$ cat src/rtl/seg_mux_driver_pkg.sv
// Shared types, FSM states and the hex-to-seven-segment table used by the
// multiplexed display driver.
package seg_pkg;

  typedef logic [6:0] seg_t;
  typedef logic [3:0] nibble_t;

  typedef enum logic {
    BLANK = 1'b0,
    SHOW  = 1'b1
  } state_t;

  localparam seg_t SEG_OFF_AH = 7'h00;

  // Segment order is {g,f,e,d,c,b,a}; a set bit lights the segment.
  function automatic seg_t hex_to_seg_ah(input nibble_t nib);
    seg_t seg;
    case (nib)
      4'h0:    seg = 7'h3F;
      4'h1:    seg = 7'h06;
      4'h2:    seg = 7'h5B;
      4'h3:    seg = 7'h4F;
      4'h4:    seg = 7'h66;
      4'h5:    seg = 7'h6D;
      4'h6:    seg = 7'h7D;
      4'h7:    seg = 7'h07;
      4'h8:    seg = 7'h7F;
      4'h9:    seg = 7'h6F;
      4'hA:    seg = 7'h77;
      4'hB:    seg = 7'h7C;
      4'hC:    seg = 7'h39;
      4'hD:    seg = 7'h5E;
      4'hE:    seg = 7'h79;
      4'hF:    seg = 7'h71;
      default: seg = SEG_OFF_AH;
    endcase
    return seg;
  endfunction

endpackage

$ cat src/rtl/seg_mux_driver_hex_to_seg.sv
// Combinational hex nibble to active-high segment decoder; output polarity is
// handled by the driver that instantiates it.
module hex_to_seg
  import seg_pkg::*;
(
  input  nibble_t nib_i,
  output seg_t    seg_o
);

  assign seg_o = hex_to_seg_ah(nib_i);

endmodule

$ cat src/rtl/seg_mux_driver.sv
// Time-multiplexed N-digit seven-segment driver: each slot is an all-off blank
// phase followed by a show phase whose pattern is latched once on entry.
module seg_mux_driver
  import seg_pkg::*;
#(
  parameter int NUM_DIGITS     = 2,
  parameter int DIV_WIDTH      = 16,
  parameter int BLANK_CYCLES   = 4,
  parameter bit SEG_ACTIVE_LOW = 1'b1,
  parameter bit EN_ACTIVE_LOW  = 1'b1,
  localparam int IDX_W = (NUM_DIGITS > 1) ? $clog2(NUM_DIGITS) : 1
) (
  input  logic                    clk,
  input  logic                    reset,
  input  logic [4*NUM_DIGITS-1:0] digits_i,
  input  logic [NUM_DIGITS-1:0]   digit_en_i,
  input  logic [DIV_WIDTH-1:0]    refresh_div_i,
  output logic [6:0]              seg_o,
  output logic [NUM_DIGITS-1:0]   en_o,
  output logic [IDX_W-1:0]        digit_idx_o,
  output logic                    frame_tick_o
);

  localparam seg_t                  SEG_OFF    = SEG_ACTIVE_LOW ? ~SEG_OFF_AH : SEG_OFF_AH;
  localparam logic [NUM_DIGITS-1:0] EN_OFF     = EN_ACTIVE_LOW ? {NUM_DIGITS{1'b1}} : {NUM_DIGITS{1'b0}};
  localparam logic [DIV_WIDTH-1:0]  BLANK_LAST = (BLANK_CYCLES > 0) ? DIV_WIDTH'(BLANK_CYCLES - 1) : {DIV_WIDTH{1'b0}};
  localparam logic [IDX_W-1:0]      IDX_LAST   = IDX_W'(NUM_DIGITS - 1);
  localparam state_t                ST_RESET   = state_t'((BLANK_CYCLES == 0) ? SHOW : BLANK);

  state_t                  state_q, state_d;
  logic [DIV_WIDTH-1:0]    cnt_q, cnt_d;
  logic [DIV_WIDTH-1:0]    div_q, div_d;
  logic [IDX_W-1:0]        idx_q, idx_d;
  logic                    tick_q, tick_d;
  seg_t                    seg_q, seg_d;
  logic [NUM_DIGITS-1:0]   en_q, en_d;

  logic                    last_digit;
  logic                    load;
  logic [IDX_W-1:0]        idx_inc;
  logic [IDX_W-1:0]        sel_idx;
  nibble_t                 sel_nib;
  logic                    sel_en;
  seg_t                    sel_seg_ah;
  logic [NUM_DIGITS-1:0]   sel_onehot;

  assign last_digit = (idx_q == IDX_LAST);
  assign idx_inc    = last_digit ? {IDX_W{1'b0}} : idx_q + IDX_W'(1);
  // A SHOW-to-SHOW hop (no blank phase) loads the next digit, not the current one.
  assign sel_idx    = (state_q == SHOW) ? idx_inc : idx_q;
  assign sel_onehot = NUM_DIGITS'(1) << sel_idx;

  // Select the nibble and enable bit of the digit about to be shown.
  always_comb begin
    sel_nib = 4'h0;
    sel_en  = 1'b0;
    for (int k = 0; k < NUM_DIGITS; k++) begin
      sel_nib = (sel_idx == IDX_W'(k)) ? digits_i[4*k +: 4] : sel_nib;
      sel_en  = (sel_idx == IDX_W'(k)) ? digit_en_i[k]      : sel_en;
    end
  end

  hex_to_seg u_hex_to_seg (
    .nib_i (sel_nib),
    .seg_o (sel_seg_ah)
  );

  // Slot sequencing; outputs only change on entry to SHOW or BLANK.
  always_comb begin
    state_d = state_q;
    cnt_d   = cnt_q + DIV_WIDTH'(1);
    div_d   = div_q;
    idx_d   = idx_q;
    tick_d  = 1'b0;
    seg_d   = seg_q;
    en_d    = en_q;
    load    = 1'b0;
    case (state_q)
      BLANK: begin
        load = (cnt_q == BLANK_LAST);
      end
      SHOW: begin
        if (cnt_q == div_q) begin
          idx_d  = idx_inc;
          tick_d = last_digit;
          if (BLANK_CYCLES == 0) begin
            load = 1'b1;
          end else begin
            state_d = BLANK;
            cnt_d   = {DIV_WIDTH{1'b0}};
            seg_d   = SEG_OFF;
            en_d    = EN_OFF;
          end
        end else begin
          load = 1'b0;
        end
      end
      default: begin
        state_d = ST_RESET;
        cnt_d   = {DIV_WIDTH{1'b0}};
        idx_d   = {IDX_W{1'b0}};
        seg_d   = SEG_OFF;
        en_d    = EN_OFF;
      end
    endcase
    if (load) begin
      state_d = SHOW;
      cnt_d   = {DIV_WIDTH{1'b0}};
      div_d   = refresh_div_i;
      seg_d   = sel_en ? (SEG_ACTIVE_LOW ? ~sel_seg_ah : sel_seg_ah) : SEG_OFF;
      en_d    = sel_en ? (EN_ACTIVE_LOW ? ~sel_onehot : sel_onehot) : EN_OFF;
    end else begin
      div_d   = div_q;
    end
  end

  // State and output registers with synchronous reset.
  always_ff @(posedge clk) begin
    if (reset) begin
      state_q <= ST_RESET;
      cnt_q   <= {DIV_WIDTH{1'b0}};
      div_q   <= {DIV_WIDTH{1'b0}};
      idx_q   <= {IDX_W{1'b0}};
      tick_q  <= 1'b0;
      seg_q   <= SEG_OFF;
      en_q    <= EN_OFF;
    end else begin
      state_q <= state_d;
      cnt_q   <= cnt_d;
      div_q   <= div_d;
      idx_q   <= idx_d;
      tick_q  <= tick_d;
      seg_q   <= seg_d;
      en_q    <= en_d;
    end
  end

  assign seg_o        = seg_q;
  assign en_o         = en_q;
  assign digit_idx_o  = idx_q;
  assign frame_tick_o = tick_q;

endmodule

$ cat config.mk
export PLATFORM = asap7
export DESIGN_NAME = seg_mux_driver
export DESIGN_NICKNAME = d
export VERILOG_FILES = /design/src/rtl/seg_mux_driver_pkg.sv /design/src/rtl/seg_mux_driver_hex_to_seg.sv /design/src/rtl/seg_mux_driver.sv
export SDC_FILE = /design/constraint.sdc
export NUM_CORES = 1
export LEC_CHECK = 0
export ABC_AREA = 0
export BUFFER_PORTS_ARGS = -buffer_cell BUFx2_ASAP7_75t_R
export CAP_MARGIN = 15
export CORE_UTILIZATION = 45
export CORNER = WC
export CTS_CLUSTER_SIZE = 28
export DETAILED_ROUTE_END_ITERATION = 16
export PLACE_DENSITY = 0.64
export SETUP_SLACK_MARGIN = 20.0
export SLEW_MARGIN = 20
export SYNTH_ARGS = -nofsm -noshare
export SYNTH_HDL_FRONTEND = slang
export SYNTH_HIERARCHICAL = 1
export SYNTH_MINIMUM_KEEP_SIZE = 0
export SYNTH_SLANG_ARGS = --single-unit
$ cat constraint.sdc
# times in ps, capacitances in fF
create_clock -name clk -period 720 [get_ports clk]
set_clock_uncertainty 10 [all_clocks]
set_input_delay 36 -clock clk [delete_from_list [all_inputs] [get_ports clk]]
set_output_delay 36 -clock clk [all_outputs]
set_load 5 [all_outputs]
Yosys cells after proc, flatten, opt, wreduce, memory -nomap -nowiden

Memories as Yosys holds them, arrays and structs flattened.
Cells that the tools add are included.
W data, S select, Z words.

Memories kept: 1
Output and inout bits: 11
ROM bits: 112
Word-level logic and storage cells: 41
Input bits: 28
Flip-flop bits (word level): 44

Add/subtract/negate cells: 2
Reduce and logical (&&, ||, !) cells: 6
Bitwise logic cells: 4
Equal/unequal tests: 2
Multiplexer cells: 18
Shift-type cells: 1

Memories:

| name            | words | bits a word | rd ports | clocked after memory_dff | write ports | RTL line                 | RTL |
|---|---|---|---|---|---|---|---|
| (no name shown) | 16    | 7           | 1        | 0                        | 0           | seg_mux_driver_pkg.sv:18 | `case (nib)` |

Operators with widths:

| cell                    | number |
|---|---|
| $mux W16                | 2 |
| $mux W7                 | 4 |
| $add A16 B1 Y16 const B | 1 |
| $eq A16 B16 Y1          | 1 |
| $eq A16 B2 Y1 const B   | 1 |
| $mux W2                 | 4 |
| $not A7 Y7              | 1 |
| $mux W1                 | 6 |
| $mux W4                 | 1 |
| $reduce_and A2 Y1       | 2 |
| $reduce_bool A2 Y1      | 2 |
| $reduce_or A3 Y1        | 1 |
| $not A1 Y1              | 2 |
| $not A2 Y2              | 1 |
| $pmux W1 S2             | 1 |
| $reduce_or A2 Y1        | 1 |
| $shl A1 B1 Y2 const A   | 1 |
| $add A1 B1 Y1 const B   | 1 |

Longest topological paths before layout

Gate-level depths: netlist of run 1.
An unclocked memory read counts as a cell.

Depth in word-level cells: 8
Mapped depth: 10
Gate-level depth less buffers: 7

Modules after synthesis

The synthesis of run 1 kept the hierarchy.

Modules (own cells, without submodules):

| module         | cells each | times used | area an instance (um^2) | seq. area each (um^2) |
|---|---|---|---|---|
| seg_mux_driver | 228        | 1          | 31.551                  | 12.830 |
| hex_to_seg     | 36         | 1          | 3.528                   | 0.000 |

Least setup slack after synthesis of run 1

OpenSTA, ideal clock, no wires.

Kind: register to register
From: register state_q
To: register seg_q[1] (netlist: seg_o[1])
Setup time: 30.3 ps
Slack: 230.6 ps
Arrival time: 449.0 ps
Clock period less this slack: 489.4 ps
Path buffers: 3
Data required time: 679.7 ps
Stages on the path, launching flop included: 10
Path through: DFFHQNx1 -> BUFx2 -> XNOR2x2 -> AND2x2 -> AO21x1 -> BUFx3 -> OR4x1 -> OA211x2 -> BUFx3 -> AOI22x1

Longest elaborated chain between the ends: 6
Elaborated cells on any way between the ends: 12
Those cells by class: 6 x mux; 2 x bitwise; 3 x reduce/logical; 1 x memory

RTL lines:

| item                     | RTL line              | RTL |
|---|---|---|
| start: declaration       | seg_mux_driver.sv:30  | `state_t state_q, state_d;` |
| start signal: assignment | seg_mux_driver.sv:128 | `state_q <= state_d;` |
| $mux W1                  | seg_mux_driver.sv:50  | `assign sel_idx = (state_q == SHOW) ? idx_inc : idx_q;` |
| $mux W4                  | seg_mux_driver.sv:58  | `sel_nib = (sel_idx == IDX_W'(k)) ? digits_i[4*k +: 4] : sel_nib;` |
| net sel_nib[3]           | seg_mux_driver.sv:42  | `nibble_t sel_nib;` |
| $mem_v2 Z16 W7           | -                     |  |
| net sel_seg_ah[1]        | seg_mux_driver.sv:44  | `seg_t sel_seg_ah;` |
| $not A7 Y7               | seg_mux_driver.sv:110 | `seg_d = sel_en ? (SEG_ACTIVE_LOW ? ~sel_seg_ah : sel_seg_ah) : SEG_OFF;` |
| $mux W7                  | seg_mux_driver.sv:110 |  |
| $mux W7                  | seg_mux_driver.sv:106 | `if (load) begin` |
| end signal: assignment   | seg_mux_driver.sv:133 | `seg_q <= seg_d;` |
| end: declaration         | seg_mux_driver.sv:35  | `seg_t seg_q, seg_d;` |

The timed path passes the listed nets, and every way through them passes these cells.
A chain may end at the register's enable or synchronous reset.

Worst setup path after layout of run 1

Same ends and word-level chain as after synthesis.

==> run_results.csv, run 1 <==
group,metric,value,unit
status,status,"finished clean",
layout,area_delta_synth_final,16.9,%
layout,final_cell_mix,"BUFx2, DFFHQNx1, NAND2x1",
routing,dr.pass1.iters,3,
sta,setup_viol,0,
global_route,grt_pass1_vias,2208,
layout,finalNonFillerCells,379,
floorplanning,fp-row-count,32,
floorplanning,start_util,0.461,
setup_path,crit_path_end_kind,"flop",
floorplanning,dieArea,117,sq um
synthesis,ys_ff_latch,44,
floorplanning,fp.dieH,10.8,um
global_route,grt_util_all_layers,0.0617,
sta,fin_tns_setup,0,ps
routing,first_iter_violations,32,
layout,insertedDiodeCount,0,
hold_path,whs_path_depth,3,
setup_path,cp_slowest_stage_delay,124,ps
setup_path,cp.depth,7,
sta,max_freq,1840,MHz
setup_path,arrival,591,ps
synthesis,yosysSeqAreaShare,0.366,
routing,ant_nets,0,
setup_path,critPathLaunch,"state_q",
power_and_ir_drop,peakVddDrop,0.973,mV
place,place.gp.congestion,0.529,
layout,fin_nets,342,
routing,wl_m2,243,um
setup_path,r2r-end,"seg_o[1]",
power_and_ir_drop,power.total,151,uW
layout,drive_above_1_share,0.486,
floorplanning,die_w,10.8,um
synthesis,syn_area,35.1,sq um
clocking,root_buffer,"BUFx2",
global_route,grt-ovfl-total,0,
hold_path,min_path_type,"input pin to flop",
clocking,insertion_delay,84,ps
setup_path,rr_startpoint,"state_q",
clocking,post-cts-setup-buffers,0,
sta,rsz0062_at_grt,"no",
synthesis,yosysWarnings,33,
setup_path,required,768,ps
synthesis,syn_nets,292,
setup_path,crit_type,"flop to flop",
clocking,htreeDepth,2,
layout,seq_area,12.8,sq um
power_and_ir_drop,pwr_density_cell,3670,nW/um^2
power_and_ir_drop,leakage,526,nW
sta,hold_viol_final,0,
sta,min_period,543,ps
sta,min_period_over_period,0.754,
routing,vias,2383,
sta,worst_slew_pin_slew,179,ps
place,dp_hpwl,401,um
global_route,grt_max_degree,38,
floorplanning,ios,39,
setup_path,startpoint_type,"flop",
clocking,cts_max_path_buffers,2,
layout,multi_input_area,18.9,sq um
clocking,cts_made_buffers,5,
flow_run,maxCapViolations,0,
routing,wl_m4,31,um
sta,hold_slack,9.70,ps
routing,wl_m3,268,um
setup_path,r2r.worst_path.cells,7,
clocking,cts.sinks,44,
global_route,grt_pass1_wl,932,um
layout,final_common_cell,"BUFx2",
place,port_buffers,38,
setup_path,cp_top_family,"compound AO/OA/AOI/OAI gates",
global_route,grt_use_m3,0.117,
clocking,clkTransAtPathRegs,65,ps
synthesis,yosysUniqueCellTypes,33,
synthesis,synth_ff_type,"DFFHQNx1",
synthesis,postSynthAreaPerCell,0.133,sq um
setup_path,path_cells,"XNOR2x2 -> AND2x2 -> AO21x1 -> INVx1 -> OR4x1 -> OA211x2 -> AOI22x1",
synthesis,synthCells,264,
setup_path,worst-path-buf-inv,1,
layout,fill_cells,393,
setup_path,endpoint,"seg_o[1]",
sta,slew_headroom,0.439,
synthesis,synthArstFlopShare,0,
floorplanning,core,76.0,sq um
routing,wirelength,570,um
routing,post_drt_wl_per_cell,1.50,um
place,dp_cells,336,
global_route,busiest_layer,"M2",
global_route,use_m4,0.0223,
setup_path,path_max_fanout,12,
setup_path,reg2reg_slack,177,ps
routing,drc_errors,0,
routing,vias_per_cell,6.29,
global_route,grtUsagem2,0.140,
sta,drv_slew,0,
clocking,cts_tree,"built",
setup_path,slowest_stage,"DFFHQNx1",
==> cells in the mapped netlist (2+ instances only) <==
library cell  instances  area, sq um
AND4x1                2        0.204
AO21x1                6        0.525
AOI22x1               7         1.02
NAND2x1              30         2.62
INVx1                16        0.700
OA21x2                4        0.408
DFFHQNx1             44         12.8
NOR2x1                3        0.262
OR4x1                 9        0.919
OR2x4                 2        0.233
OR4x2                 4        0.467
OR3x1                16         1.40
XOR2x2               21         3.37
BUFx3                 6        0.525
BUFx2                21         1.53
OA211x2              21         2.45
AOI21x1               3        0.350
NAND3x1               3        0.481
BUFx6f                3        0.437
AND3x1               17         1.49
OAI21x1               3        0.350
AND2x2                9        0.787
OR2x2                 4        0.350
==> worst min-delay path, cell delays in order <==
cell,delay [ps]
BUFx2,23
BUFx2,26
OA211x2,46
==> worst min-delay path by stage <==
stage | from | end | slack (ps)
floorplan | reset | state_q | 58
global placement | reset | state_q | 64
detailed placement | reset | state_q | 65
CTS | refresh_div_i[15] | div_q[15] | 2
global route | refresh_div_i[7] | div_q[7] | 2
finish | refresh_div_i[7] | div_q[7] | 10
==> routing by layer <==
layer | part of all wire | vias up
M1 | - | 993
M2 | 0.43 | 1277
M3 | 0.47 | 85
M4 | 0.054 | 28
M5 | 0.047 | 0
M6 | 0 | 0
M7 | 0 | -
==> state kept, by name, summed over array words and instances, names as in the netlist <==
| register | cells |
|---|---|
| cnt_q | 16 |
| digit_idx_o | 1 |
| div_q | 16 |
| en_o | 2 |
| frame_tick_o | 1 |
| seg_o | 7 |
| state_q | 1 |
==> per-stage QoR <==
stage          setup slack (ps)  utilization  cell area (sq um)
2_1_floorplan               231            -               35.1
3_3_place_gp                204        0.489               37.2
3_5_place_dp                196        0.489               37.2
4_1_cts                     182        0.520               39.6
5_1_grt                     162        0.539               41.0
6_report                    177        0.539               41.0
==> what timing repair did <==
| action | 4_1_cts | 5_1_grt |
|---|---|---|
| resized for setup | 0 | 0 |
| hold endpoints to repair | 18 | 15 |
| hold buffers | 18 | 15 |
==> area by class of cell <==
class / count / share of cell area
Tap cell: 64 / 0.0455
Inverter: 17 / 0.0192
Clock inverter: 1 / 0.00178
Sequential cell: 44 / 0.313
Timing Repair Buffer: 74 / 0.137
Clock buffer: 7 / 0.0245
Multi-Input combinational cell: 172 / 0.460
==> kinds of logic (layout without fill, tap and decap cells) <==
logic type	after synthesis	count (layout)	share of synthesized area
fa+ha+maj	1	1	0.00374
xor+xnor	22	22	0.101
flops	44	44	0.366
compound gates	46	46	0.157
buf+inv	48	99	0.0968
simple gates	103	103	0.276
==> where the power goes <==
part	leakage (nW)	total, mW	switching, mW	internal [mW]
clock	19.9	0.0404	0.0188	0.0216
sequential	120	0.0665	0.00377	0.0627
combinational	386	0.0436	0.0196	0.0236
total	526	0.151	0.0421	0.108
No activity file was read; power rests on OpenSTA's default activity.
==> run 2, diff against run 1 <==
==> constraint.sdc (replaced) <==
# times in ps, capacitances in fF
create_clock -name clk -period 540 [get_ports clk]
set_clock_uncertainty 10 [all_clocks]
set_input_delay 27 -clock clk [delete_from_list [all_inputs] [get_ports clk]]
set_output_delay 27 -clock clk [all_outputs]
set_load 5 [all_outputs]
==> run 2 against run 1 <==
Sequential share of layout area up 0.27 points. Critical path type unchanged. Sequential cell count did not move. Largest power group unchanged. Fmax increased by 8.5%. Wire length rose by 0.18%. Register-to-register slack lost 140 ps. Largest cell class unchanged. Clock power fell by 5.9%. Cell area is 0.85% lower. Via count rose by 0.55%. Critical endpoint is now seg_o[3].
==> run_results.csv, run 2 (synthesis results as in run 1) <==
group,metric,value,unit
routing,wl_m2,254,um
layout,fill_cells,385,
global_route,grt_max_degree,34,
global_route,busiest_layer,"M2",
layout,drive_above_1_share,0.489,
setup_path,slowest_stage,"DFFHQNx1",
layout,final_cell_mix,"BUFx2, DFFHQNx1, NAND2x1",
place,dp_hpwl,404,um
setup_path,path_max_fanout,9,
routing,drc_errors,0,
place,dp_cells,340,
power_and_ir_drop,pwr_density_cell,4540,nW/um^2
clocking,insertion_delay,81,ps
floorplanning,dieArea,117,sq um
setup_path,required,585,ps
clocking,htreeDepth,2,
sta,max_freq,2000,MHz
routing,wl_m4,35,um
setup_path,crit_path_end_kind,"flop",
sta,rsz0062_at_grt,"no",
global_route,grt-ovfl-total,0,
sta,min_period,500,ps
flow_run,maxCapViolations,0,
layout,final_common_cell,"BUFx2",
layout,area_delta_synth_final,15.9,%
sta,slew_headroom,0.431,
global_route,grt_use_m3,0.114,
layout,fin_nets,345,
sta,worst_slew_pin_slew,182,ps
setup_path,reg2reg_slack,40,ps
routing,dr.pass1.iters,3,
floorplanning,core,76.0,sq um
routing,wl_m3,260,um
routing,first_iter_violations,34,
floorplanning,ios,39,
routing,post_drt_wl_per_cell,1.50,um
sta,fin_tns_setup,0,ps
clocking,cts_tree,"built",
sta,drv_slew,0,
clocking,cts_max_path_buffers,2,
setup_path,crit_type,"flop to flop",
sta,setup_viol,0,
routing,vias_per_cell,6.29,
setup_path,critPathLaunch,"digit_idx_o",
routing,ant_nets,0,
layout,finalNonFillerCells,381,
floorplanning,start_util,0.461,
hold_path,min_path_type,"input pin to flop",
clocking,cts_made_buffers,5,
global_route,grtUsagem2,0.148,
setup_path,cp_slowest_stage_delay,108,ps
power_and_ir_drop,power.total,185,uW
global_route,grt_pass1_vias,2223,
routing,vias,2396,
place,place.gp.congestion,0.561,
sta,min_period_over_period,0.927,
clocking,root_buffer,"BUFx2",
hold_path,min-delay-start,"reset",
global_route,use_m4,0.0220,
layout,insertedDiodeCount,0,
power_and_ir_drop,leakage,514,nW
status,status,"finished clean",
setup_path,arrival,545,ps
floorplanning,fp.dieH,10.8,um
clocking,clkTransAtPathRegs,58,ps
clocking,cts.sinks,44,
sta,hold_viol_final,0,
global_route,grt_util_all_layers,0.0620,
routing,wirelength,571,um
layout,final_util,0.535,
floorplanning,die_w,10.8,um
floorplanning,fp-row-count,32,
place,port_buffers,38,
setup_path,path_cells,"XNOR2x2 -> AND2x2 -> AO21x1 -> INVx1 -> OA211x2 -> OR3x1 -> AOI22x1",
setup_path,startpoint_type,"flop",
setup_path,rr_startpoint,"digit_idx_o",
power_and_ir_drop,peakVddDrop,1.42,mV
global_route,grt_pass1_wl,937,um
-- run 2: metrics by stage --
step	cell area, sq um	setup slack (ps)	hold slack [ps]
2_1_floorplan	35.1	50.6	48.8
3_3_place_gp	37.5	61.3	57.8
3_5_place_dp	37.5	51.5	56.2
4_1_cts	40.2	42.3	0.122
5_1_grt	40.7	22.3	7.68
6_report	40.7	39.6	8.39
-- run 2: cell type report --
cell class                 count  area (sq um)  share of cell area
sequential                    44          12.8               0.316
multi-input combinational    172          18.9               0.464
inverter                      17         0.787              0.0194
tap                           64          1.87              0.0459
clock buffer                   7         0.642              0.0158
timing repair buffer          77          5.69               0.140
-- run 2: timing repair --
item                                    4_1_cts  5_1_grt
resized for setup                             0        0
endpoints found under the setup margin        0        0
endpoints found under the hold margin        18        7
setup buffers                                 0        0
hold buffers                                 27        7
-- run 2: worst max-delay path: cells and delay by family, from the launching register on --
kind,cells,cell delay (ps)
DFF,1,108
xor gates and xnor gates,1,61
buffers and inverters,1,61
and+or+nand+nor,2,83
AOI/OAI and AO/OA,3,151
-- run 2: layer usage --
metal | part of all wire | vias to the layer above
M7 | 0 | -
M6 | 0 | 0
M5 | 0.037 | 0
M4 | 0.061 | 28
M3 | 0.46 | 97
M2 | 0.44 | 1273
M1 | - | 998
-- run 2: worst paths after layout --
kind                                  to  depth (start not counted)
worst max register to register  seg_o[3]                          7
worst min register to register  seg_o[3]                          1
worst max-delay path            seg_o[3]                          7
worst min-delay path             state_q                          4
-- run 2: report_power, final --
part,internal (mW),switching (mW),leakage (nW)
logic,0.0316,0.0266,384
registers,0.0835,0.00436,120
clock network,0.0149,0.0231,9.90
total,0.130,0.0541,514
==> run 3, diff against run 2 <==
--- a/config.mk
+++ b/config.mk
@@ -12,11 +12,9 @@
 export CORNER = WC
 export CTS_CLUSTER_SIZE = 28
 export DETAILED_ROUTE_END_ITERATION = 16
-export PLACE_DENSITY = 0.64
+export PLACE_DENSITY = 0.63
 export SETUP_SLACK_MARGIN = 20.0
 export SLEW_MARGIN = 20
 export SYNTH_ARGS = -nofsm -noshare
 export SYNTH_HDL_FRONTEND = slang
-export SYNTH_HIERARCHICAL = 1
-export SYNTH_MINIMUM_KEEP_SIZE = 0
 export SYNTH_SLANG_ARGS = --single-unit
==> run 3 against run 2 <==
Combinational power up 4.4%. Sequential cell count unchanged. Non-clock buffer count up 3. Sequential share of layout area down 2.4 points. Count of clock-buffer cells in the layout down 1. Worst setup slack better by 9.8 ps. Core utilization up 0.91 points. Via count up 13%. Clock power about the same. First-iteration DRC count up 130%. Die area up 5.8%. Largest power group unchanged.
==> run_results.csv, run 3 <==
group,metric,value,unit
synthesis,syn_nets,319,
clocking,cts_tree,"built",
sta,min_period_over_period,0.908,
sta,setup_viol,0,
synthesis,netlist_top_cells_count,"DFFHQNx1, NAND2x1, BUFx2, OA211x2, XOR2x2",
floorplanning,fp-row-count,33,
power_and_ir_drop,leakage,557,nW
layout,fin_area,44.0,sq um
place,dp_hpwl,506,um
layout,final_common_cell,"BUFx2",
clocking,cts.sinks,44,
routing,post_drt_wl_per_cell,1.63,um
synthesis,synth_ff_type,"DFFHQNx1",
routing,dr.pass1.iters,4,
routing,wirelength,680,um
power_and_ir_drop,pwr_density_cell,4250,nW/um^2
sta,min_period,491,ps
routing,drc_errors,0,
layout,final_cell_mix,"BUFx2, DFFHQNx1, NAND2x1",
clocking,post-cts-setup-buffers,0,
routing,vias_per_cell,6.49,
clocking,htreeDepth,2,
sta,hold_viol_final,0,
synthesis,synth_xor_area_frac,0.0982,
clocking,clkTransAtPathRegs,67,ps
sta,rsz0062_at_grt,"no",
place,place_area,40.6,sq um
synthesis,synth_top_area_share,0.341,
routing,vias,2711,
routing,wl_m4,63,um
routing,wl_m2,285,um
clocking,cts_max_path_buffers,2,
synthesis,synth_area_leaders,"DFFHQNx1, NAND2x1, XOR2x2, OA211x2, BUFx2",
global_route,grt_max_degree,33,
sta,drv_slew,0,
clocking,cts_made_buffers,5,
place,port_buffers,38,
clocking,root_buffer,"BUFx2",
synthesis,yosysSeqAreaShare,0.341,
floorplanning,dieArea,124,sq um
setup_path,path_max_fanout,5,
setup_path,startpoint_type,"flop",
setup_path,required,595,ps
power_and_ir_drop,peakVddDrop,1.07,mV
setup_path,arrival,545,ps
routing,ant_nets,0,
floorplanning,die_w,11.1,um
floorplanning,fp.dieH,11.1,um
clocking,insertion_delay,86,ps
global_route,grt_pass1_vias,2457,
floorplanning,start_util,0.465,
layout,area_delta_synth_final,17.0,%
sta,fin_tns_setup,0,ps
power_and_ir_drop,power.total,187,uW
global_route,grt_pass1_wl,1100,um
flow_run,maxCapViolations,0,
sta,hold_slack,4.57,ps
layout,insertedDiodeCount,0,
place,place.gp.congestion,0.561,
floorplanning,core,80.8,sq um
global_route,grt-ovfl-total,0,
status,status,"finished clean",
clocking,cts-resized-gates,0,
synthesis,synthArstFlopShare,0,
routing,wl_m3,315,um
synthesis,yosysWarnings,1,
sta,slew_headroom,0.393,
sta,max_freq,2040,MHz
clocking,cts_hold_buf,36,
synthesis,synth_compound_area_frac,0.184,
synthesis,synth_comb_area_leader,"simple AND/OR/NAND/NOR gates",
global_route,grt_util_all_layers,0.0683,
synthesis,yosys.area.top_type,"DFFHQNx1",
synthesis,syn_area,37.6,sq um
setup_path,crit_type,"flop to flop",
synthesis,synth_fa_ha_area_frac,0,
synthesis,ys_ff_latch,44,
synthesis,yosys.area_share.simple,0.303,
sta,worst_slew_pin_slew,194,ps
synthesis,synthCells,291,
synthesis,synth.most_common_cell,"DFFHQNx1",
hold_path,min_path_type,"input pin to flop",
setup_path,crit_path_end_kind,"flop",
layout,fin_nets,379,
layout,drive_above_1_share,0.474,
synthesis,postSynthAreaPerCell,0.129,sq um
floorplanning,ios,39,
routing,first_iter_violations,78,
synthesis,yosysUniqueCellTypes,29,
run 3: cell count changes in the layout (fill, tap and decap cells not counted), sizes merged, moves of 4 or more:
cell	previous run	this run
AND4	2	8
NAND2	30	41
AND2	10	17
AOI22	7	11
OR4	13	8
run 3: layer usage:
layer	part of all wire	track usage	up-vias
M7	0	0	-
M6	0	0	0
M5	0.024	0.0163	0
M4	0.093	0.0251	23
M3	0.46	0.128	142
M2	0.42	0.163	1421
M1	-	-	1125
run 3: where the power goes:
part | internal [mW] | switching (mW) | total (mW) | leakage [nW]
sequential | 0.0835 | 0.00414 | 0.0878 | 120
combinational | 0.0318 | 0.0289 | 0.0612 | 428
clock | 0.0118 | 0.0260 | 0.0378 | 9.43
total | 0.127 | 0.0591 | 0.187 | 557
run 3: cells by family (layout without fill, tap and decap cells):
family          count (synthesis)  count (layout)
flops                          44              44
compound gates                 55              55
simple gates                  125             125
buf+inv                        44             105
xor+xnor                       23              23
run 3: cell type report:
cell class | instances | area (sq um)
well taps | 66 | 1.92
inverters | 17 | 0.744
clock buffers | 6 | 0.481
clock inverters | 2 | 0.175
repair buffers | 80 | 5.85
fillers | 446 | 36.9
multi-input cells | 203 | 22.0
flip-flops and latches | 44 | 12.8
run 3: critical path, stage by stage, from the launching register on:
cell,delay (ps)
DFFHQNx1,112
OR5x2,97
OR5x1,97
OR4x1,72
XOR2x2,55
AND2x4,26
run 3: metrics by stage:
step                utilization  worst slack [ps]  cells
floorplan                     -              49.4    291
global placement          0.502              57.6    373
finish                    0.544              49.4    418
detailed placement        0.502              52.6    373
CTS                       0.543              48.0    417
global route              0.544              32.0    418
run 3: final timing paths:
kind / from / end / slack, ps / cells past startpoint
hold / removal: digit_en_i[1] / en_o[1] / 5 / 4
setup reg to reg: cnt_q[1] / cnt_q[15] / 49 / 5
hold reg to reg: seg_o[2] / seg_o[2] / 65 / 1
setup / recovery: cnt_q[1] / cnt_q[15] / 49 / 5
